This design was run with a modified .lib file in place of the original IHP SG13G2 PDK's. Gate delays, capacitances and power were changed (see the excerpt below), so these are not the results of the original IHP SG13G2. The PDK's .lef, .gds and wire RC files are unchanged.

### src/rtl/mem_port_arbiter.sv
// ----------------------------------------------------------------------------
// mem_port_arbiter
//
// Shares one memory port between instruction fetch (F) and load/store data (D).
// D normally has priority. A streak counter tracks consecutive D grants made
// while F was waiting, and forces an F grant once the streak reaches
// MAX_D_STREAK, so fetch always makes progress. Only one access is in flight
// at a time, and every output is registered.
//
// Access sequence (edge 0 = the IDLE edge that samples the requests):
//   IDLE   -> SETUP  : winner chosen, address/we/wdata latched into mem* regs
//   SETUP  -> ACCESS : memEn rises at edge 1
//   ACCESS -> DONE   : on memReady, or on timeout when ARB_TIMEOUT_EN is defined
//   DONE   -> IDLE   : the winner's ack is high for exactly this one cycle
//
// Optional feature macro: ARB_TIMEOUT_EN
//   Defined   : ACCESS gives up after TIMEOUT_CYC cycles without memReady.
//               The winner is acked with zero read data, and the sticky
//               timeoutErr flag is set until reset.
//   Undefined : ACCESS waits indefinitely and timeoutErr is tied low.
//
// Ports
//   clk, rstN                   clock and synchronous active-low reset
//   fReq/fAddr                  fetch request (held until fAck) and its address
//   fRdata/fAck                 fetch read data and one-cycle completion pulse
//   dReq/dWe/dAddr/dWdata       data request: 1 = store, 0 = load
//   dRdata/dAck                 load data and one-cycle completion pulse
//   memEn/memWe/memAddr/memWdata  memory-side access strobe and payload
//   memRdata/memReady           memory read data and completion strobe
//   grantId                     owner of the current access: 0 = F, 1 = D
//   busy                        high whenever the FSM is not IDLE
//   timeoutErr                  sticky timeout flag
// ----------------------------------------------------------------------------
module mem_port_arbiter #(
    parameter int unsigned AW           = 16,
    parameter int unsigned DW           = 32,
    parameter int unsigned MAX_D_STREAK = 4,
    parameter int unsigned TIMEOUT_CYC  = 64
) (
    input  logic          clk,
    input  logic          rstN,
    input  logic          fReq,
    input  logic [AW-1:0] fAddr,
    output logic [DW-1:0] fRdata,
    output logic          fAck,
    input  logic          dReq,
    input  logic          dWe,
    input  logic [AW-1:0] dAddr,
    input  logic [DW-1:0] dWdata,
    output logic [DW-1:0] dRdata,
    output logic          dAck,
    output logic          memEn,
    output logic          memWe,
    output logic [AW-1:0] memAddr,
    output logic [DW-1:0] memWdata,
    input  logic [DW-1:0] memRdata,
    input  logic          memReady,
    output logic          grantId,
    output logic          busy,
    output logic          timeoutErr
);

    // Reject out-of-range configurations at elaboration time.
    if (MAX_D_STREAK > 15) begin : g_bad_max_d_streak
        $error("mem_port_arbiter: MAX_D_STREAK must be in 0..15");
    end
    if ((TIMEOUT_CYC < 1) || (TIMEOUT_CYC > 255)) begin : g_bad_timeout_cyc
        $error("mem_port_arbiter: TIMEOUT_CYC must be in 1..255");
    end

    localparam logic [1:0] ST_IDLE   = 2'd0;
    localparam logic [1:0] ST_SETUP  = 2'd1;
    localparam logic [1:0] ST_ACCESS = 2'd2;
    localparam logic [1:0] ST_DONE   = 2'd3;

    localparam logic [3:0] STREAK_MAX = 4'(MAX_D_STREAK);
    localparam logic [3:0] STREAK_SAT = 4'hF;
    localparam logic       FORCE_EN   = (MAX_D_STREAK != 0);

    logic [1:0]    state_q,     state_d;
    logic [3:0]    streak_q,    streak_d;
    logic          grant_q,     grant_d;
    logic          mem_en_q,    mem_en_d;
    logic          mem_we_q,    mem_we_d;
    logic [AW-1:0] mem_addr_q,  mem_addr_d;
    logic [DW-1:0] mem_wdata_q, mem_wdata_d;
    logic [DW-1:0] f_rdata_q,   f_rdata_d;
    logic [DW-1:0] d_rdata_q,   d_rdata_d;
    logic          f_ack_q,     f_ack_d;
    logic          d_ack_q,     d_ack_d;
    logic          busy_q,      busy_d;
    logic          pick_f;

`ifdef ARB_TIMEOUT_EN
    // Last value of the ACCESS cycle counter before the access is abandoned.
    localparam logic [7:0] TO_LAST = 8'(TIMEOUT_CYC - 1);

    logic [7:0] to_cnt_q, to_cnt_d;
    logic       to_err_q, to_err_d;
`endif

    always_comb begin
        // NOTE: every signal written here gets a default first, so no path
        // through the case statement leaves one unassigned (no inferred latch).
        state_d     = state_q;
        streak_d    = streak_q;
        grant_d     = grant_q;
        mem_en_d    = mem_en_q;
        mem_we_d    = mem_we_q;
        mem_addr_d  = mem_addr_q;
        mem_wdata_d = mem_wdata_q;
        f_rdata_d   = f_rdata_q;
        d_rdata_d   = d_rdata_q;
        f_ack_d     = 1'b0;
        d_ack_d     = 1'b0;
        pick_f      = 1'b0;
`ifdef ARB_TIMEOUT_EN
        to_cnt_d    = to_cnt_q;
        to_err_d    = to_err_q;
`endif

        case (state_q)
            ST_IDLE: begin
                if (fReq || dReq) begin
                    // D wins a tie unless F has waited through MAX_D_STREAK D grants.
                    pick_f  = fReq && (!dReq || (FORCE_EN && (streak_q == STREAK_MAX)));
                    state_d = ST_SETUP;
                    grant_d = !pick_f;
                    if (pick_f) begin
                        mem_we_d    = 1'b0;
                        mem_addr_d  = fAddr;
                        mem_wdata_d = '0;
                        streak_d    = '0;
                    end else begin
                        mem_we_d    = dWe;
                        mem_addr_d  = dAddr;
                        mem_wdata_d = dWdata;
                        // The streak only grows while F is actually being held off.
                        if (fReq && (streak_q != STREAK_SAT)) begin
                            streak_d = streak_q + 4'd1;
                        end
                    end
                end
            end

            ST_SETUP: begin
                state_d  = ST_ACCESS;
                mem_en_d = 1'b1;
`ifdef ARB_TIMEOUT_EN
                to_cnt_d = '0;
`endif
            end

            ST_ACCESS: begin
                if (memReady) begin
                    state_d  = ST_DONE;
                    mem_en_d = 1'b0;
                    mem_we_d = 1'b0;
                    f_ack_d  = !grant_q;
                    d_ack_d  = grant_q;
                    // A store leaves the load-data register untouched.
                    if (!grant_q) begin
                        f_rdata_d = memRdata;
                    end else if (!mem_we_q) begin
                        d_rdata_d = memRdata;
                    end
                end
`ifdef ARB_TIMEOUT_EN
                else if (to_cnt_q == TO_LAST) begin
                    // Abandon the access: ack the winner with zero data and flag it.
                    state_d  = ST_DONE;
                    mem_en_d = 1'b0;
                    mem_we_d = 1'b0;
                    f_ack_d  = !grant_q;
                    d_ack_d  = grant_q;
                    to_err_d = 1'b1;
                    if (!grant_q) begin
                        f_rdata_d = '0;
                    end else begin
                        d_rdata_d = '0;
                    end
                end else begin
                    to_cnt_d = to_cnt_q + 8'd1;
                end
`endif
            end

            ST_DONE: begin
                state_d = ST_IDLE;
            end

            default: begin
                state_d = ST_IDLE;
            end
        endcase

        busy_d = (state_d != ST_IDLE);
    end

    // NOTE: sequential state is updated with non-blocking assignments only, so
    // every flop samples the pre-edge value of every other flop.
    always_ff @(posedge clk) begin
        if (!rstN) begin
            state_q     <= ST_IDLE;
            streak_q    <= '0;
            grant_q     <= 1'b0;
            mem_en_q    <= 1'b0;
            mem_we_q    <= 1'b0;
            mem_addr_q  <= '0;
            mem_wdata_q <= '0;
            f_rdata_q   <= '0;
            d_rdata_q   <= '0;
            f_ack_q     <= 1'b0;
            d_ack_q     <= 1'b0;
            busy_q      <= 1'b0;
        end else begin
            state_q     <= state_d;
            streak_q    <= streak_d;
            grant_q     <= grant_d;
            mem_en_q    <= mem_en_d;
            mem_we_q    <= mem_we_d;
            mem_addr_q  <= mem_addr_d;
            mem_wdata_q <= mem_wdata_d;
            f_rdata_q   <= f_rdata_d;
            d_rdata_q   <= d_rdata_d;
            f_ack_q     <= f_ack_d;
            d_ack_q     <= d_ack_d;
            busy_q      <= busy_d;
        end
    end

`ifdef ARB_TIMEOUT_EN
    always_ff @(posedge clk) begin
        if (!rstN) begin
            to_cnt_q <= '0;
            to_err_q <= 1'b0;
        end else begin
            to_cnt_q <= to_cnt_d;
            to_err_q <= to_err_d;
        end
    end

    assign timeoutErr = to_err_q;
`else
    assign timeoutErr = 1'b0;
`endif

    assign fRdata   = f_rdata_q;
    assign fAck     = f_ack_q;
    assign dRdata   = d_rdata_q;
    assign dAck     = d_ack_q;
    assign memEn    = mem_en_q;
    assign memWe    = mem_we_q;
    assign memAddr  = mem_addr_q;
    assign memWdata = mem_wdata_q;
    assign grantId  = grant_q;
    assign busy     = busy_q;

endmodule
### config.mk
export PLATFORM = ihp-sg13g2
export DESIGN_NAME = mem_port_arbiter
export DESIGN_NICKNAME = d
export VERILOG_FILES = /design/src/rtl/mem_port_arbiter.sv
export SDC_FILE = /design/constraint.sdc
export NUM_CORES = 1
export LEC_CHECK = 0
export BUFFER_PORTS_ARGS = -buffer_cell sg13g2_buf_2
export CORE_MARGIN = 22
export CORE_UTILIZATION = 45
export DETAILED_ROUTE_END_ITERATION = 12
export LIB_FILES = /design/modified/sg13g2_stdcell_typ_1p20V_25C.lib
export PLACE_DENSITY = 0.81
export SLEW_MARGIN = 10
export SYNTH_ARGS = -nofsm -noshare
export SYNTH_HDL_FRONTEND = slang
export SYNTH_SLANG_ARGS = --single-unit
### constraint.sdc
create_clock -name clk -period 2.05 [get_ports clk]
set_input_delay 0.205 -clock clk [delete_from_list [all_inputs] [get_ports clk]]
set_output_delay 0.205 -clock clk [all_outputs]
set_load 0.005 [all_outputs]
### ihp-sg13g2_excerpts/config.mk
# From ihp-sg13g2/config.mk (excerpt)
# A value set with ?= is a default, which the design's own settings replace.
export DONT_USE_CELLS += \
sg13g2_lgcp_1 \
sg13g2_sighold \
sg13g2_slgcp_1 \
sg13g2_dfrbp_2
export IO_PLACER_V ?= Metal2
export IO_PLACER_H ?= Metal3
export MIN_ROUTING_LAYER    ?= Metal2
export MAX_ROUTING_LAYER    ?= Metal5
### ihp-sg13g2_excerpts/tech.lef
# From ihp-sg13g2/lef/sg13g2_tech.lef (excerpt)
LAYER Metal2
  TYPE ROUTING ;
  DIRECTION VERTICAL ;
  PITCH 0.48 ;
  WIDTH 0.20 ;
END Metal2
LAYER Metal3
  TYPE ROUTING ;
  DIRECTION HORIZONTAL ;
  PITCH 0.42 ;
  WIDTH 0.20 ;
END Metal3
LAYER Metal4
  TYPE ROUTING ;
  DIRECTION VERTICAL ;
  PITCH 0.48 ;
  WIDTH 0.20 ;
END Metal4
LAYER Metal5
  TYPE ROUTING ;
  DIRECTION HORIZONTAL ;
  PITCH 0.42 ;
  WIDTH 0.20 ;
END Metal5
# From ihp-sg13g2/lef/sg13g2_stdcell.lef (excerpt)
SITE CoreSite
  CLASS CORE ;
  SIZE 0.48 BY 3.78 ;
END CoreSite
### ihp-sg13g2_excerpts/setRC.tcl
# From ihp-sg13g2/setRC.tcl (excerpt)
# Resistance in kohm and capacitance in pF, per um of wire. Final timing uses extracted values instead.
set_layer_rc -layer Metal2 -resistance 2.53519E-03 -capacitance 1.69121E-04
set_layer_rc -layer Metal3 -resistance 1.54329E-03 -capacitance 1.82832E-04
set_layer_rc -layer Metal4 -resistance 6.31424E-04 -capacitance 1.66454E-04
set_layer_rc -layer Metal5 -resistance 6.84051E-04 -capacitance 8.57431E-05
set_wire_rc -signal -resistance 2.07259E-03 -capacitance 1.73072E-04
set_wire_rc -clock -resistance 2.48603E-03 -capacitance 1.44812E-04
### ihp-sg13g2_excerpts/modified/cells.lib
/* Modified .lib (not the original IHP SG13G2 values) */
/* An excerpt, not the whole library; the values are the modified ones that the flow read. Cells:
   for some kinds of gate, the type with the most instances after synthesis of run 1. It also covers
   part of the worst setup path after synthesis of run 1. Delay tables are given for some arcs of
   that path, cut to the rows and columns near its slews and loads. The other tables are samples,
   cut to their first index points. Other cells, attributes and tables are omitted. */
/* /design/modified/sg13g2_stdcell_typ_1p20V_25C.lib (modified) */
library (sg13g2_stdcell_typ_1p20V_25C) {
  delay_model : table_lookup;
  capacitive_load_unit (1,pf);
  leakage_power_unit : "1pW";
  time_unit : "1ns";
  voltage_unit : "1V";
  input_threshold_pct_fall : 50;
  input_threshold_pct_rise : 50;
  nom_voltage : 1.2;
  output_threshold_pct_fall : 50;
  output_threshold_pct_rise : 50;
  slew_lower_threshold_pct_fall : 20;
  slew_lower_threshold_pct_rise : 20;
  slew_upper_threshold_pct_fall : 80;
  slew_upper_threshold_pct_rise : 80;
  power_lut_template (POWER_7x7ds1) {
    variable_1 : input_transition_time;
    variable_2 : total_output_net_capacitance;
  }
  lu_table_template (TIMING_DELAY_7x7ds1) {
    variable_1 : input_net_transition;
    variable_2 : total_output_net_capacitance;
  }
  power_lut_template (passive_POWER_7x1ds1) {
    variable_1 : input_transition_time;
  }
  cell (sg13g2_a21oi_1) {
    area : 9.072;
    cell_leakage_power : 119.056;
    pin (Y) {
      direction : "output";
      function : "!((A1*A2)+B1)";
      max_capacitance : 0.3;
      timing () {
        related_pin : "A1";
        timing_sense : negative_unate;
        timing_type : combinational;
        cell_rise (TIMING_DELAY_7x7ds1) {
          index_1 ("0.0186, 0.0966");
          index_2 ("0.001, 0.0234, 0.039");
          values ( \
            "0.0548849, 0.209083, 0.314421", \
            "0.0849979, 0.24706, 0.352894" \
          );
        }
      }
      internal_power () {
        related_pin : "B1";
        rise_power (POWER_7x7ds1) {
          index_1 ("0.0186, 0.0966");
          index_2 ("0.001, 0.0234");
          values ( \
            "0.0019843, 0.00238021", \
            "0.00193171, 0.00216001" \
          );
        }
      }
    }
    pin (A1) {
      direction : "input";
      capacitance : 0.00198919;
    }
    pin (A2) {
      direction : "input";
      capacitance : 0.00201266;
    }
    pin (B1) {
      direction : "input";
      capacitance : 0.00189967;
    }
  }
  cell (sg13g2_and2_1) {
    area : 9.072;
    cell_leakage_power : 293.109;
    pin (X) {
      direction : "output";
      function : "(A*B)";
      max_capacitance : 0.3;
      timing () {
        related_pin : "B";
        timing_sense : positive_unate;
        timing_type : combinational;
        cell_rise (TIMING_DELAY_7x7ds1) {
          index_1 ("0.0186, 0.0966, 0.174");
          index_2 ("0.001, 0.0234, 0.039");
          values ( \
            "0.0822027, 0.16206, 0.212625", \
            "0.118067, 0.19884, 0.24947", \
            "0.142518, 0.22468, 0.275376" \
          );
        }
      }
    }
    pin (A) {
      direction : "input";
      capacitance : 0.0022883;
    }
    pin (B) {
      direction : "input";
      capacitance : 0.00228251;
    }
  }
  cell (sg13g2_buf_1) {
    area : 7.2576;
    cell_leakage_power : 126.865;
    pin (X) {
      direction : "output";
      function : "A";
      max_capacitance : 0.3;
    }
    pin (A) {
      direction : "input";
      capacitance : 0.00158437;
    }
  }
  cell (sg13g2_buf_16) {
    area : 45.36;
    pin (X) {
      direction : "output";
      function : "A";
      max_capacitance : 4.8;
      timing () {
        related_pin : "A";
        timing_sense : positive_unate;
        timing_type : combinational;
        cell_rise (TIMING_DELAY_7x7ds1) {
          index_1 ("0.0186, 0.0966");
          index_2 ("0.001, 0.3744");
          values ( \
            "0.0923498, 0.214404", \
            "0.154456, 0.27848" \
          );
        }
      }
    }
    pin (A) {
      direction : "input";
      capacitance : 0.0119349;
    }
  }
  cell (sg13g2_dfrbpq_1) {
    area : 48.9888;
    cell_leakage_power : 1077.19;
    pin (Q) {
      direction : "output";
      function : "IQ";
      max_capacitance : 0.3;
      timing () {
        related_pin : "CLK";
        timing_sense : non_unate;
        timing_type : rising_edge;
        cell_fall (TIMING_DELAY_7x7ds1) {
          index_1 ("0.0186, 0.0966");
          index_2 ("0.001, 0.0234, 0.039");
          values ( \
            "0.263827, 0.357592, 0.41678", \
            "0.328139, 0.422119, 0.481541" \
          );
        }
      }
    }
    pin (CLK) {
      direction : "input";
      capacitance : 0.00246502;
      internal_power () {
        rise_power (passive_POWER_7x1ds1) {
          index_1 ("0.0186, 0.0966, 0.174");
          values ( \
            "0.00916884, 0.00884821, 0.00887013" \
          );
        }
      }
    }
    pin (D) {
      direction : "input";
      capacitance : 0.00126346;
    }
    pin (RESET_B) {
      direction : "input";
      capacitance : 0.00452713;
    }
    ff (IQ,IQN) {
      clear : "RESET_B'";
      clocked_on : "CLK";
      next_state : "D";
    }
  }
  cell (sg13g2_inv_1) {
    area : 5.4432;
    cell_leakage_power : 92.6147;
    pin (Y) {
      direction : "output";
      function : "!(A)";
      max_capacitance : 0.3;
      timing () {
        related_pin : "A";
        timing_sense : negative_unate;
        timing_type : combinational;
        cell_rise (TIMING_DELAY_7x7ds1) {
          index_1 ("0.0186, 0.0966");
          index_2 ("0.001, 0.0234");
          values ( \
            "0.0259115, 0.10697", \
            "0.0501901, 0.160498" \
          );
        }
      }
    }
    pin (A) {
      direction : "input";
      capacitance : 0.00203589;
    }
  }
  cell (sg13g2_nand2_1) {
    area : 7.2576;
    cell_leakage_power : 103.994;
    pin (Y) {
      direction : "output";
      function : "!(A*B)";
      max_capacitance : 0.3;
      timing () {
        related_pin : "A";
        timing_sense : negative_unate;
        timing_type : combinational;
        cell_rise (TIMING_DELAY_7x7ds1) {
          index_1 ("0.0186, 0.0966, 0.174");
          index_2 ("0.001, 0.0234");
          values ( \
            "0.0240811, 0.0920719", \
            "0.0463279, 0.137284", \
            "0.0574301, 0.173106" \
          );
        }
      }
      internal_power () {
        related_pin : "B";
        rise_power (POWER_7x7ds1) {
          index_1 ("0.0186, 0.0966");
          index_2 ("0.001, 0.0234");
          values ( \
            "0.00132352, 0.00142363", \
            "0.00122002, 0.00133127" \
          );
        }
      }
    }
    pin (A) {
      direction : "input";
      capacitance : 0.00245304;
    }
    pin (B) {
      direction : "input";
      capacitance : 0.0025314;
    }
  }
  cell (sg13g2_nor3_2) {
    area : 16.3296;
    cell_leakage_power : 226.566;
    pin (Y) {
      direction : "output";
      function : "!(A+B+C)";
      max_capacitance : 0.6;
      timing () {
        related_pin : "C";
        timing_sense : negative_unate;
        timing_type : combinational;
        cell_fall (TIMING_DELAY_7x7ds1) {
          index_1 ("0.0186, 0.0966");
          index_2 ("0.001, 0.0468");
          values ( \
            "0.0396676, 0.13582", \
            "0.0785368, 0.219844" \
          );
        }
      }
    }
    pin (A) {
      direction : "input";
      capacitance : 0.00385899;
    }
    pin (B) {
      direction : "input";
      capacitance : 0.00385371;
    }
    pin (C) {
      direction : "input";
      capacitance : 0.00373314;
    }
  }
  cell (sg13g2_o21ai_1) {
    area : 9.072;
    cell_leakage_power : 136.771;
    pin (Y) {
      direction : "output";
      function : "!((A1+A2)*B1)";
      max_capacitance : 0.3;
      timing () {
        related_pin : "A1";
        timing_sense : negative_unate;
        timing_type : combinational;
        cell_rise (TIMING_DELAY_7x7ds1) {
          index_1 ("0.0186, 0.0966");
          index_2 ("0.001, 0.0234, 0.039");
          values ( \
            "0.0842203, 0.28177, 0.41704", \
            "0.120139, 0.3226, 0.458227" \
          );
        }
      }
    }
    pin (A1) {
      direction : "input";
      capacitance : 0.0023938;
    }
    pin (A2) {
      direction : "input";
      capacitance : 0.00237183;
    }
    pin (B1) {
      direction : "input";
      capacitance : 0.00227884;
    }
  }
  cell (sg13g2_or2_1) {
    area : 9.072;
    cell_leakage_power : 132.129;
    pin (X) {
      direction : "output";
      function : "(A+B)";
      max_capacitance : 0.3;
      timing () {
        related_pin : "B";
        timing_sense : positive_unate;
        timing_type : combinational;
        cell_fall (TIMING_DELAY_7x7ds1) {
          index_1 ("0.0186, 0.0966, 0.174");
          index_2 ("0.001, 0.0234");
          values ( \
            "0.115262, 0.202065", \
            "0.158089, 0.246052", \
            "0.188464, 0.278457" \
          );
        }
      }
    }
    pin (A) {
      direction : "input";
      capacitance : 0.00175281;
    }
    pin (B) {
      direction : "input";
      capacitance : 0.00163096;
    }
  }
  cell (sg13g2_tiehi) {
    area : 7.2576;
    cell_leakage_power : 104.519;
    pin (L_HI) {
      direction : "output";
      function : "1";
    }
  }
}
(results with the modified .lib)
== Cells and area after synthesis of run 1, for the excerpt's cell types ==
Cells by type
  dfrbpq_1: number 124, total area 6074.6 um2
  a21oi_1: number 99, total area 898.1 um2
  nand2_1: number 99, total area 718.5 um2
  o21ai_1: number 55, total area 499.0 um2
  nor3_2: number 32, total area 522.5 um2
  buf_1: number 20, total area 145.2 um2
  inv_1: number 5, total area 27.2 um2
  and2_1: number 3, total area 27.2 um2
  buf_16: number 1, total area 45.4 um2
  or2_1: number 1, total area 9.1 um2
  tiehi: number 1, total area 7.3 um2
  types not in the excerpt (15): number 145, total area 1618.4 um2
  total: number 585, total area 10592.5 um2

== Worst setup path after synthesis of run 1, arc by arc ==
Ideal clock, no wire load.
Start of the path
  path type: flip-flop to flip-flop
  clock arrival at the launching flip-flop: 0.0000 ns
Arcs
  dfrbpq_1: arc CLK->Q, edge in and out rise->fall, input slew 0.0000 ns, fanout 1, load capacitance 0.0059 pF, cell delay 0.2690 ns, arrival at the output 0.2690 ns
  buf_8: arc A->X, edge in and out fall->fall, input slew 0.0488 ns, fanout 6, load capacitance 0.0129 pF, cell delay 0.1347 ns, arrival at the output 0.4037 ns
  or2_1: arc B->X, edge in and out fall->fall, input slew 0.0355 ns, fanout 1, load capacitance 0.0023 pF, cell delay 0.1297 ns, arrival at the output 0.5334 ns
  o21ai_1: arc A1->Y, edge in and out fall->rise, input slew 0.0356 ns, fanout 3, load capacitance 0.0069 pF, cell delay 0.1443 ns, arrival at the output 0.6776 ns
  and2_1: arc B->X, edge in and out rise->rise, input slew 0.1331 ns, fanout 1, load capacitance 0.0061 pF, cell delay 0.1481 ns, arrival at the output 0.8258 ns
  buf_8: arc A->X, edge in and out rise->rise, input slew 0.0474 ns, fanout 8, load capacitance 0.0261 pF, cell delay 0.1315 ns, arrival at the output 0.9572 ns
  buf_16: arc A->X, edge in and out rise->rise, input slew 0.0458 ns, fanout 10, load capacitance 0.0371 pF, cell delay 0.1259 ns, arrival at the output 1.0831 ns
  nor3_2: arc C->Y, edge in and out rise->fall, input slew 0.0403 ns, fanout 1, load capacitance 0.0039 pF, cell delay 0.0574 ns, arrival at the output 1.1405 ns
  nor3_2: arc A->Y, edge in and out fall->rise, input slew 0.0570 ns, fanout 1, load capacitance 0.0012 pF, cell delay 0.1508 ns, arrival at the output 1.2913 ns
End of the path
  data arrival time: 1.2913 ns
  data required time: 1.8081 ns
  path slack: 0.5169 ns

(results with the modified .lib)
==> metrics.md, run 1 <==
| Metric | Value |
|---|---|
| Initial antenna violation count | 0 |
| Cells on worst reg2reg path | 8 |
| Fin Setup TNS | 0 ns |
| Placed Cells | 955 |
| Synthesis-to-layout area growth | 51.68% |
| H-tree Lvls | 5 |
| Final net count | 1180 |
| Final hold slack | 0.03999 ns |
| Routed len/inst | 26.73 um |
| Skew-Pair Late Insertion Delay | around 0.60 ns |
| Final setup violation count | 0 |
| Worst Tran Pin Value | 0.3156 ns |
| TritonCTS sink count | ~120 |
| # Max-Cap Violations | 0 |
| Failing checks | fanout limit |
| Yosys reg bits | 124 |
| Vias in the first global route | roughly 6000 |
| Pins over their fanout limit | 1 |
| CTS Buf Count | 49 |
| Non-Filler Instances | approximately 1100 |
| CTS tree | built |
| Pre-antenna DRT Iters | 4 |
| Fraction of layout cells with a size suffix above 1 | 30.09% |
| Synth Cell Area | 0.01059 mm2 |
| Clock transition at path regs | ~0.040 ns |
| Unique masters post-synth | 26 |
| Power per cell area | about 340 mW/mm2 |
| Dpl ws | -0.08839 ns |
| Max frequency | 0.5091 GHz |
| N_diodes | 0 |
| Post-DR vias/cell | 5.309 |
| Status | complete, but fails checks |
| First-pass GRT wire length | 43.32 mm |
| Post-route antenna net violation count | 0 |
| Max_slew headroom | between 80% and 90% |
| Die H | 197.4 um |
| Period utilisation layout | 95.82% |
| Worst Skew | 0.02642 ns |
| Vias | 5734 |
| Leakage dissipation | 959.5 nW |
| Crit Path Category | reg -> reg |
| Worst vdd ir | roughly 0.0035 V |
| Crit path time final | about 2 ns |
| Warnings, synthesis | 1 |
| Die ar. | 0.03898 mm2 |
| Routed wire length | 28.86 mm |
| Finished layout cell area | 0.01607 mm2 |
| Hold_sp | fAddr[4] |
| FP Rows | 40 |
| Max-slew violation count | 0 |
| Largest net degree at the start of global routing | 17 |
| Hold path endpoint | memAddr[4] |
| CP Max Fanout | 7 |
| Crit path DAT | roughly 2.3 ns |
| Port bufs | about 220 |
| Gate count of the mapped netlist | about 590 |
| Average size of a mapped cell | 18.11 um2 |
| Grt total ovfl | 0 |
| Final Hold Viols | 0 |
| Worst reg2reg path startpoint | state_q[1] |
| DRT iter0 DRCs | 418 |
| Register Area | between 0.006 and 0.007 mm2 |
| Fillers | 1019 |
| Clk buf depth | 3 |
| DRC viols | 0 |
| Register area share after synthesis | 57.35% |
| Critical Path End Type | flop |
| Core Box Area | between 0.02 and 0.025 mm2 |
| R2R Setup Slk | approximately 0.086 ns |
| I/O Pins | 221 |
| Critical Path RT | 2.41 ns |
| Final worst slack | 0.08577 ns |
| Placed Instance Area | between 0.01 and 0.015 mm2 |
| Hold path depth | 3 |
| Root buf cell | buf_8 |
| Tapcells | 0 |
| Dpl hpwl | about 20 mm |
| Routability cong. | 0.5977 |
| Initial Util | 45.75% |
| Worst min path class | in -> reg |
| Die width | approximately 200 um |
| Startpoint Class | flop |
| Overall Global Routing Usage | under 10% |
| Multi-input logic area | 0.003678 mm2 |
| RR Endpoint | dRdata[10] |
-- routing by layer --
layer	wire length, um	share of wire, %	vias to the layer above	global-route usage (%)
Metal1	-	-	2964	-
Metal2	15550	54	2676	24.88
Metal3	12870	45	92	15.74
Metal4	436	1.5	2	0
Metal5	7	0.024	-	0
-- layout by cell type, fill, tap and decap left out, types with 5 or more instances in the layout --
master         instances
tiehi                124
o21ai_1               55
buf_8                 35
dlygate4sd3_1         68
a21oi_1               99
nor3_1                20
buf_1                 75
buf_2                230
nor3_2                32
buf_4                  6
nand2_1               97
dfrbpq_1             124
buf_16                16
nand2b_1              34
inv_1                  5
nand3_1               35
-- synth_stat cells --
master | number | share of area (%)
dfrbpq_1 | 124 | 57
a21oi_1 | 99 | 8.5
nand2_1 | 99 | 6.8
o21ai_1 | 55 | 4.7
nand3_1 | 35 | 3.0
nand2b_1 | 34 | 2.9
nor3_2 | 32 | 4.9
buf_1 | 20 | 1.4
nor3_1 | 20 | 1.7
buf_8 | 17 | 3.8
buf_2 | 13 | 1.1
buf_4 | 7 | 0.96
inv_1 | 5 | 0.26
nor2_1 | 5 | 0.34
nand4_1 | 4 | 0.41
and2_1 | 3 | 0.26
nor2b_1 | 3 | 0.26
and3_1 | 2 | 0.24
a221oi_1 | 1 | 0.14
buf_16 | 1 | 0.43
nand3b_1 | 1 | 0.12
nor2_2 | 1 | 0.10
nor2b_2 | 1 | 0.12
or2_1 | 1 | 0.086
tiehi | 1 | 0.069
tielo | 1 | 0.069
-- metrics by stage --
step	total power [mW]	util [%]
floorplan	3.165	-
global route	5.659	69.40
detailed placement	3.359	57.48
CTS	5.432	69.12
finish	5.433	69.40
global placement	3.346	57.48
-- timing repair --
action                     CTS  global route
setup buffers                0             5
gates resized for setup      3             8
cloned                       0             0
setup endpoints to repair   31            55
pin swaps                    0             2
hold endpoints to repair   102             0
hold buffers                68             0
-- cell type report --
type | count | area share (%)
Inverter | 5 | 0.1694
Tie cell | 125 | 5.647
Sequential cell | 124 | 37.81
Timing Repair Buffer | 377 | 23.76
Multi-Input combinational cell | 396 | 22.89
Clock buffer | 53 | 9.723
-- where the power goes --
part	internal (mW)	switching [mW]	total, mW
Clock	1.26	0.774	2.04
Sequential	2.86	0.0440	2.90
Combinational	0.182	0.311	0.493
Total	4.30	1.13	5.43
-- critical path, cell delays in order (launching register included) --
cell and delay, ns:
dfrbpq_1 0.34, nor2b_2 0.25, nand2_2 0.12, nor3_2 0.28, buf_1 0.23, buf_8 0.15
buf_4 0.18, nand2_1 0.10, a21oi_1 0.10
-- flip-flops by register name, summed over array words and instances, names as in the netlist --
| signal | cells |
|---|---|
| fAck | 1 |
| dAck | 1 |
| grantId | 1 |
| busy | 1 |
| streak_q | 4 |
| memEn | 1 |
| fRdata | 32 |
| memWe | 1 |
| state_q | 2 |
| memAddr | 16 |
| memWdata | 32 |
| dRdata | 32 |
-- kinds of logic after synthesis --
group                  count (synthesis)  synth area share (%)
and+or+nand+nor                      241                 21.27
buffers and inverters                 63                 7.914
other                                  2                0.1370
AOI/OAI and AO/OA                    155                 13.33
DFF                                  124                 57.35
-- worst max path at each step --
stage / start / to / slack, ns / depth (start not counted)
finish: state_q[1] / dRdata[10] / 0.09 / 8
global route: state_q[1] / dRdata[10] / -0.02 / 8
CTS: state_q[1] / dRdata[26] / 0.01 / 7
detailed placement: state_q[1] / fRdata[10] / -0.09 / 6
global placement: state_q[1] / fRdata[5] / 0.03 / 6
floorplan: streak_q[1] / memAddr[12] / 0.52 / 8
No activity file was read; power rests on OpenSTA's default activity.
==> run 2: changes to the inputs <==
--- a/config.mk
+++ b/config.mk
@@ -11,6 +11,7 @@
 export DETAILED_ROUTE_END_ITERATION = 12
 export LIB_FILES = /design/modified/sg13g2_stdcell_typ_1p20V_25C.lib
 export PLACE_DENSITY = 0.81
+export RECOVER_POWER = 25
 export SLEW_MARGIN = 10
 export SYNTH_ARGS = -nofsm -noshare
 export SYNTH_HDL_FRONTEND = slang
(results with the modified .lib)
==> run 2 against run 1 <==
Net effect: the run still ends with fanout limit unresolved; routed wire length fell by 0.42%; via count fell by 0.49%; highest routed layer unchanged; cell area fell by 0.68%; sequential power barely moved; critical path type unchanged; clock skew fell by 0.0036 ns; sequential share of layout area rose by 0.26 points; register-to-register slack barely moved; global-route usage did not move; first-iteration DRC count fell by 5.3%; utilization fell by 0.47 points; worst hold slack improved by 0.0011 ns; largest power group unchanged.
==> metrics.md, run 2 (synthesis gave the netlist of run 1 again) <==
| Metric | Value |
|---|---|
| Worst Tran Pin Value | 0.3117 ns (-0.003832 ns) |
| First-pass GRT wire length | 43.32 mm (unchanged) |
| Clock transition at path regs | 0.04 ns (about the same) |
| Die width | 197.4 um (unchanged) |
| Placed Cells | 955 (unchanged) |
| I/O Pins | 221 (unchanged) |
| Synthesis-to-layout area growth | 50.65% |
| Critical Path End Type | flop |
| Final worst slack | 0.09637 ns (+0.01060 ns) |
| Worst Skew | 0.02280 ns (-0.003624 ns) |
| Commonest non-fill, non-tap cell in the layout | buf_2 |
| Skew-Pair Late Insertion Delay | 0.59 ns (about the same) |
| Routed wire length | 28.74 mm (-0.42%) |
| Crit path time final | 1.954 ns (-0.01060 ns) |
| Clk buf depth | 3 (unchanged) |
| Non-Filler Instances | 1080 (unchanged) |
| CP Max Fanout | 7 (unchanged) |
| FP Rows | 40 (unchanged) |
| DRC viols | 0 (unchanged) |
| Overall Global Routing Usage | 9.907% (unchanged) |
| Routed len/inst | 26.61 um (-0.42%) |
| Grt total ovfl | 0 (unchanged) |
| CTS tree | built |
| N_diodes | 0 (unchanged) |
| TritonCTS sink count | 124 (unchanged) |
| Final net count | 1180 (unchanged) |
| Failing checks | fanout limit |
| Multi-input logic area | 0.003678 mm2 (unchanged) |
| Pins over their fanout limit | 1 (unchanged) |
| Max_slew headroom | 87.57% (+0.15 points) |
| Core Box Area | 0.02315 mm2 (unchanged) |
| Dpl hpwl | 20.46 mm (unchanged) |
| Die H | 197.4 um (unchanged) |
| Post-route antenna net violation count | 0 (unchanged) |
| Pre-antenna DRT Iters | 4 (unchanged) |
| CTS Buf Count | 49 (unchanged) |
| Worst min path class | in -> reg |
| Root buf cell | buf_8 |
| Max frequency | 0.5119 GHz (+0.54%) |
| Initial Util | 45.75% (unchanged) |
| Power per cell area | 339.4 mW/mm2 (+0.37%) |
| Pint | 4.292 mW (-0.24%) |
| Period utilisation layout | 95.30% (-0.52 points) |
| Fraction of layout cells with a size suffix above 1 | 24.54% (-5.6 points) |
| Vias | 5706 (-0.49%) |
| Switching power | 1.122 mW (-0.56%) |
| Largest net degree at the start of global routing | 17 (unchanged) |
| Critical Path RT | 2.41 ns (about the same) |
| Clock Power Share | 37.6% (about the same) |
| Max stage delay on crit path | 0.34 ns (about the same) |
| Final setup violation count | 0 (unchanged) |
| Startpoint Class | flop |
| Sequential power share | 53.6% (+0.2 points) |
| Dpl ws | -0.08839 ns (unchanged) |
| # Max-Cap Violations | 0 (unchanged) |
| Post-DR vias/cell | 5.283 (-0.49%) |
| Sw Share | 20.73% (-0.053 points) |
| DRT iter0 DRCs | 396 (-5.3%) |
| Initial antenna violation count | 0 (unchanged) |
| Post-Route Utilization | 68.93% (-0.47 points) |
| Crit Path Category | reg -> reg |
| Worst Path Buf+Inv | 3 (unchanged) |
| Worst path cell trace | nor2b_2 > nand2_2 > nor3_2 > buf_1 > buf_8 > buf_4 > nand2_1 > a21oi_1 |
| Critical path's slowest cell | dfrbpq_1 |
| Status | complete, but fails checks |
| Leakage dissipation | 955.9 nW (-0.38%) |
| Gr busiest metal | Metal2 |
| Die ar. | 0.03898 mm2 (unchanged) |
| Routability cong. | 0.5977 (unchanged) |
| Crit path DAT | 2.31 ns (-0.02 ns) |
| Metal3 Usage GRT | 15.74% (unchanged) |
| Comb power frac | 8.9% (-0.2 points) |
| R2R Setup Slk | 0.1 ns (about the same) |
| GR Util Metal4 | 0% (unchanged) |
| Fillers | 1067 (+4.7%) |
| Metal2 global-route usage | 24.88% (unchanged) |
| Final Hold Viols | 0 (unchanged) |
| Cell family with most CP delay | simple AND/OR/NAND/NOR gates |
| Register Area | 0.006075 mm2 (unchanged) |
| H-tree Lvls | 5 (unchanged) |
| Fin Setup TNS | 0 ns (unchanged) |
| Max-slew violation count | 0 (unchanged) |
| Tapcells | 0 (unchanged) |
| Most frequent cells in the layout | 170 x buf_2, 135 x buf_1, 124 x dfrbpq_1, 124 x tiehi, 99 x a21oi_1 |
| Port bufs | 219 (unchanged) |
| Vias in the first global route | 5951 (unchanged) |
| Worst vdd ir | 0.003461 V (-0.57%) |
run 2: area by class of cell:
type,instances,area share (%)
sequential,124,38.07
timing repair buffer,377,23.24
multi-input combinational,396,23.05
tie,125,5.685
inverter,5,0.1706
clock buffer,53,9.790
run 2: metrics by stage:
step	hold slack (ns)	total power [mW]	instance area [um2]
CTS	0.01890	5.432	16000
finish	0.04114	5.416	15960
global placement	0.4318	3.346	13310
floorplan	0.3455	3.165	11490
detailed placement	0.4422	3.359	13310
global route	0.008282	5.648	15960
run 2: worst register-to-register path: cells and delay by family, from the launching register on:
kind | cells | stage delay [ns]
AND/OR/NAND/NOR | 4 | 0.76
buffers and inverters | 3 | 0.56
flip-flops | 1 | 0.34
AO/OA/AOI/OAI | 1 | 0.09
run 2: worst paths after layout:
path / start / endpoint / cells after the start
worst min-delay path: fAddr[4] / memAddr[4] / 3
worst min register to register: memWdata[27] / memWdata[27] / 2
worst max-delay path: state_q[1] / dRdata[10] / 8
worst max register to register: state_q[1] / dRdata[10] / 8
run 2: per-layer routing:
layer | routed length (um) | vias up
Metal3 | 12800 | 113
Metal1 | - | 2960
Metal2 | 15260 | 2628
Metal5 | 41 | -
Metal4 | 645 | 5
run 2: power groups by stage:
stage	clock (mW)	sequential [mW]	combinational, mW
after global routing	2.19	2.91	0.551
after global placement	0	2.93	0.417
after floorplan	0	2.93	0.237
after CTS	2.06	2.90	0.475
final	2.04	2.90	0.480
after detailed placement	0	2.93	0.424
run 2: what timing repair did:
item                       4_1_cts  5_1_grt
pin swaps                        0        2
gates resized for setup          3        8
hold buffers                    68        0
setup buffers                    0        5
gates cloned                     0        0
hold endpoints to repair       102        0
setup endpoints to repair       31       55
==> run 3: changes to the inputs <==
--- a/config.mk
+++ b/config.mk
@@ -7,11 +7,12 @@
 export LEC_CHECK = 0
 export BUFFER_PORTS_ARGS = -buffer_cell sg13g2_buf_2
 export CORE_MARGIN = 22
-export CORE_UTILIZATION = 45
+export CORE_UTILIZATION = 55
 export DETAILED_ROUTE_END_ITERATION = 12
 export LIB_FILES = /design/modified/sg13g2_stdcell_typ_1p20V_25C.lib
-export PLACE_DENSITY = 0.81
+export PLACE_DENSITY = 0.95
 export RECOVER_POWER = 25
+export REMOVE_ABC_BUFFERS = 1
 export SLEW_MARGIN = 10
 export SYNTH_ARGS = -nofsm -noshare
 export SYNTH_HDL_FRONTEND = slang
==> constraint.sdc (replaced) <==
create_clock -name clk -period 2.35 [get_ports clk]
set_input_delay 0.235 -clock clk [delete_from_list [all_inputs] [get_ports clk]]
set_output_delay 0.235 -clock clk [all_outputs]
set_load 0.005 [all_outputs]
(results with the modified .lib)
==> run 3 against run 2 <==
Net effect: the run still ends with fanout limit unresolved; combinational power is 4% higher; sequential power is 13% lower; fmax is 12% lower; worst setup slack better by 0.035 ns; worst hold slack better by 0.0070 ns; sequential cell count stayed put; die area is 14% lower.
==> metrics.md, run 3 (synthesis gave the netlist of run 1 again) <==
| Metric | Value |
|---|---|
| Final net count | 1208 (+2.4%) |
| Worst min path class | in -> reg |
| Crit Path Category | reg -> reg |
| Crit path time final | 2.219 ns (+0.2654 ns) |
| Worst Skew | 0.02396 ns (+0.001165 ns) |
| Overall Global Routing Usage | 15.52% (+5.6 points) |
| Final setup violation count | 0 (unchanged) |
| Non-Filler Instances | 1108 (+2.6%) |
| Post-DR vias/cell | 6.372 (+21%) |
| Cell family with most CP delay | buffers and inverters |
| Core Box Area | 0.01881 mm2 (-19%) |
| Max_slew headroom | 80.23% (-7.3 points) |
| Skew-Pair Late Insertion Delay | 0.71 ns (+0.12 ns) |
| Die width | 182.8 um (-7.4%) |
| H-tree Lvls | 5 (unchanged) |
| Worst reg2reg path startpoint | state_q[1] |
| Hold path depth | 3 (unchanged) |
| Status | complete, but fails checks |
| Max frequency | 0.4507 GHz (-12%) |
| Worst path cell trace | nor2b_2 > nand2_1 > buf_1 > buf_1 > buf_1 > o21ai_1 > a21oi_1 |
| Fillers | 618 (-42%) |
| Worst Path Buf+Inv | 3 (unchanged) |
| Initial antenna violation count | 0 (unchanged) |
| Tapcells | 0 (unchanged) |
| First-pass GRT wire length | 56.17 mm (+30%) |
| CTS tree | built |
| Vias | 7060 (+24%) |
| Vias in the first global route | 6898 (+16%) |
| Hold path endpoint | memAddr[15] |
| Routability cong. | 0.6227 (+4.2%) |
| DRC viols | 0 (unchanged) |
| Critical Path RT | 2.78 ns (+0.37 ns) |
| Period utilisation layout | 94.43% (-0.87 points) |
| Final worst slack | 0.1310 ns (+0.03463 ns) |
| Grt total ovfl | 0 (unchanged) |
| Most frequent cells in the layout | 175 x buf_2, 134 x buf_1, 124 x dfrbpq_1, 124 x tiehi |
| Fin Setup TNS | 0 ns (unchanged) |
| Dpl hpwl | 21.77 mm (+6.4%) |
| Worst vdd ir | 0.003410 V (-1.5%) |
| Post-route antenna net violation count | 0 (unchanged) |
| Worst Tran Pin Value | 0.4958 ns (+0.1841 ns) |
| Critical Path End Type | flop |
| Placed Cells | 959 (+0.42%) |
| R2R Setup Slk | 0.13 ns (+0.03 ns) |
| Synthesis-to-layout area growth | 48.41% |
| Final Hold Viols | 0 (unchanged) |
| Leakage dissipation | 529.7 nW (-45%) |
| Routed wire length | 39.05 mm (+36%) |
| Pre-antenna DRT Iters | 5 (+1) |
| I/O Pins | 221 (unchanged) |
| Crit path DAT | 2.65 ns (+0.34 ns) |
| N_diodes | 0 (unchanged) |
| CP Max Fanout | 8 (+1) |
| Root buf cell | buf_4 |
| RR Endpoint | fRdata[14] |
| Max stage delay on crit path | 0.40 ns (+0.06 ns) |
| Commonest non-fill, non-tap cell in the layout | buf_2 |
| Fraction of layout cells with a size suffix above 1 | 23.74% (-0.80 points) |
| Clk buf depth | 3 (unchanged) |
| Postcts setup bufs | 0 (unchanged) |
| Die H | 182.8 um (-7.4%) |
| Dpl ws | 0.2569 ns (+0.3452 ns) |
| Routed len/inst | 35.25 um (+32%) |
| Die ar. | 0.03341 mm2 (-14%) |
| # Max-Cap Violations | 0 (unchanged) |
| Max-slew violation count | 0 (unchanged) |
| Pins over their fanout limit | 1 (unchanged) |
| Post-Route Utilization | 83.56% (+15 points) |
| Initial Util | 56.31% (+11 points) |
| DRT iter0 DRCs | 714 (+80%) |
| Largest net degree at the start of global routing | 17 (unchanged) |
| Power per cell area | 267.6 mW/mm2 (-21%) |
| CTS Buf Count | 49 (unchanged) |
| Hold_sp | fAddr[15] |
| Port bufs | 219 (unchanged) |
| Failing checks | fanout limit |
| RSZ-0062 raised after global routing | false |
| Cells on worst reg2reg path | 7 (-1) |
| Startpoint Class | flop |
| FP Rows | 36 (-10%) |
| CP most frequent cell | buf_1 |
| Clock transition at path regs | 0.08 ns (+0.04 ns) |
| Critical path's slowest cell | buf_1 |
| TritonCTS sink count | 124 (unchanged) |
-- run 3: cell types whose count changed in the layout (fill, tap and decap cells not counted), sizes merged --
| cell | delta |
|---|---|
| dlygate4sd3 | +28 |
-- run 3: report_power, final --
part	total, mW	switching (mW)	internal, mW
clock network	1.18	0.610	0.570
logic	0.498	0.333	0.165
registers	2.53	0.0497	2.48
total	4.21	0.993	3.21
-- run 3: layout make-up --
cell class | instances | area, um2 | area share (%)
Clock buffer | 53 | 914.5 | 5.817
Inverter | 5 | 27.22 | 0.1731
Multi-Input combinational cell | 396 | 3669 | 23.34
Sequential cell | 124 | 6075 | 38.64
Tie cell | 125 | 907.2 | 5.771
Timing Repair Buffer | 405 | 4128 | 26.26
-- run 3: timing repair --
action / 4_1_cts / 5_1_grt
hold endpoints to repair: 114 / 0
hold buffers: 96 / 0
endpoints found under the setup margin: 0 / 18
resized for setup: 0 / 3
-- run 3: worst register-to-register path: cells and delay by family, from the launching register on --
kind,cells,stage delay (ns)
compound gates,2,0.37
buf+inv,3,1.00
flops,1,0.33
simple gates,2,0.26
-- run 3: routing by layer --
metal | wire [um] | vias to the layer above | track usage [%]
Metal1 | - | 3014 | -
Metal4 | 4708 | 18 | 3.561
Metal2 | 17540 | 3410 | 37.79
Metal5 | 239 | - | 0.1896
Metal3 | 16570 | 618 | 22.73
-- run 3: worst max path at each step --
stage / from / endpoint / slack, ns / cells past startpoint
2_1_floorplan: state_q[1] / dRdata[0] / -0.89 / 5
3_5_place_dp: state_q[1] / fRdata[2] / 0.26 / 7
3_3_place_gp: streak_q[1] / memWdata[13] / 0.37 / 7
5_1_grt: streak_q[1] / memAddr[0] / 0.01 / 6
6_report: state_q[1] / fRdata[14] / 0.13 / 7
4_1_cts: state_q[1] / fRdata[20] / 0.12 / 7
-- run 3: metrics by stage --
step | hold WS, ns | instance area [um2] | power (mW)
floorplan | 0.3717 | 10670 | 2.731
global placement | 0.4309 | 13330 | 2.914
detailed placement | 0.4425 | 13330 | 2.931
CTS | 0.003034 | 15810 | 4.076
global route | 0.04162 | 15720 | 4.346
finish | 0.04814 | 15720 | 4.207
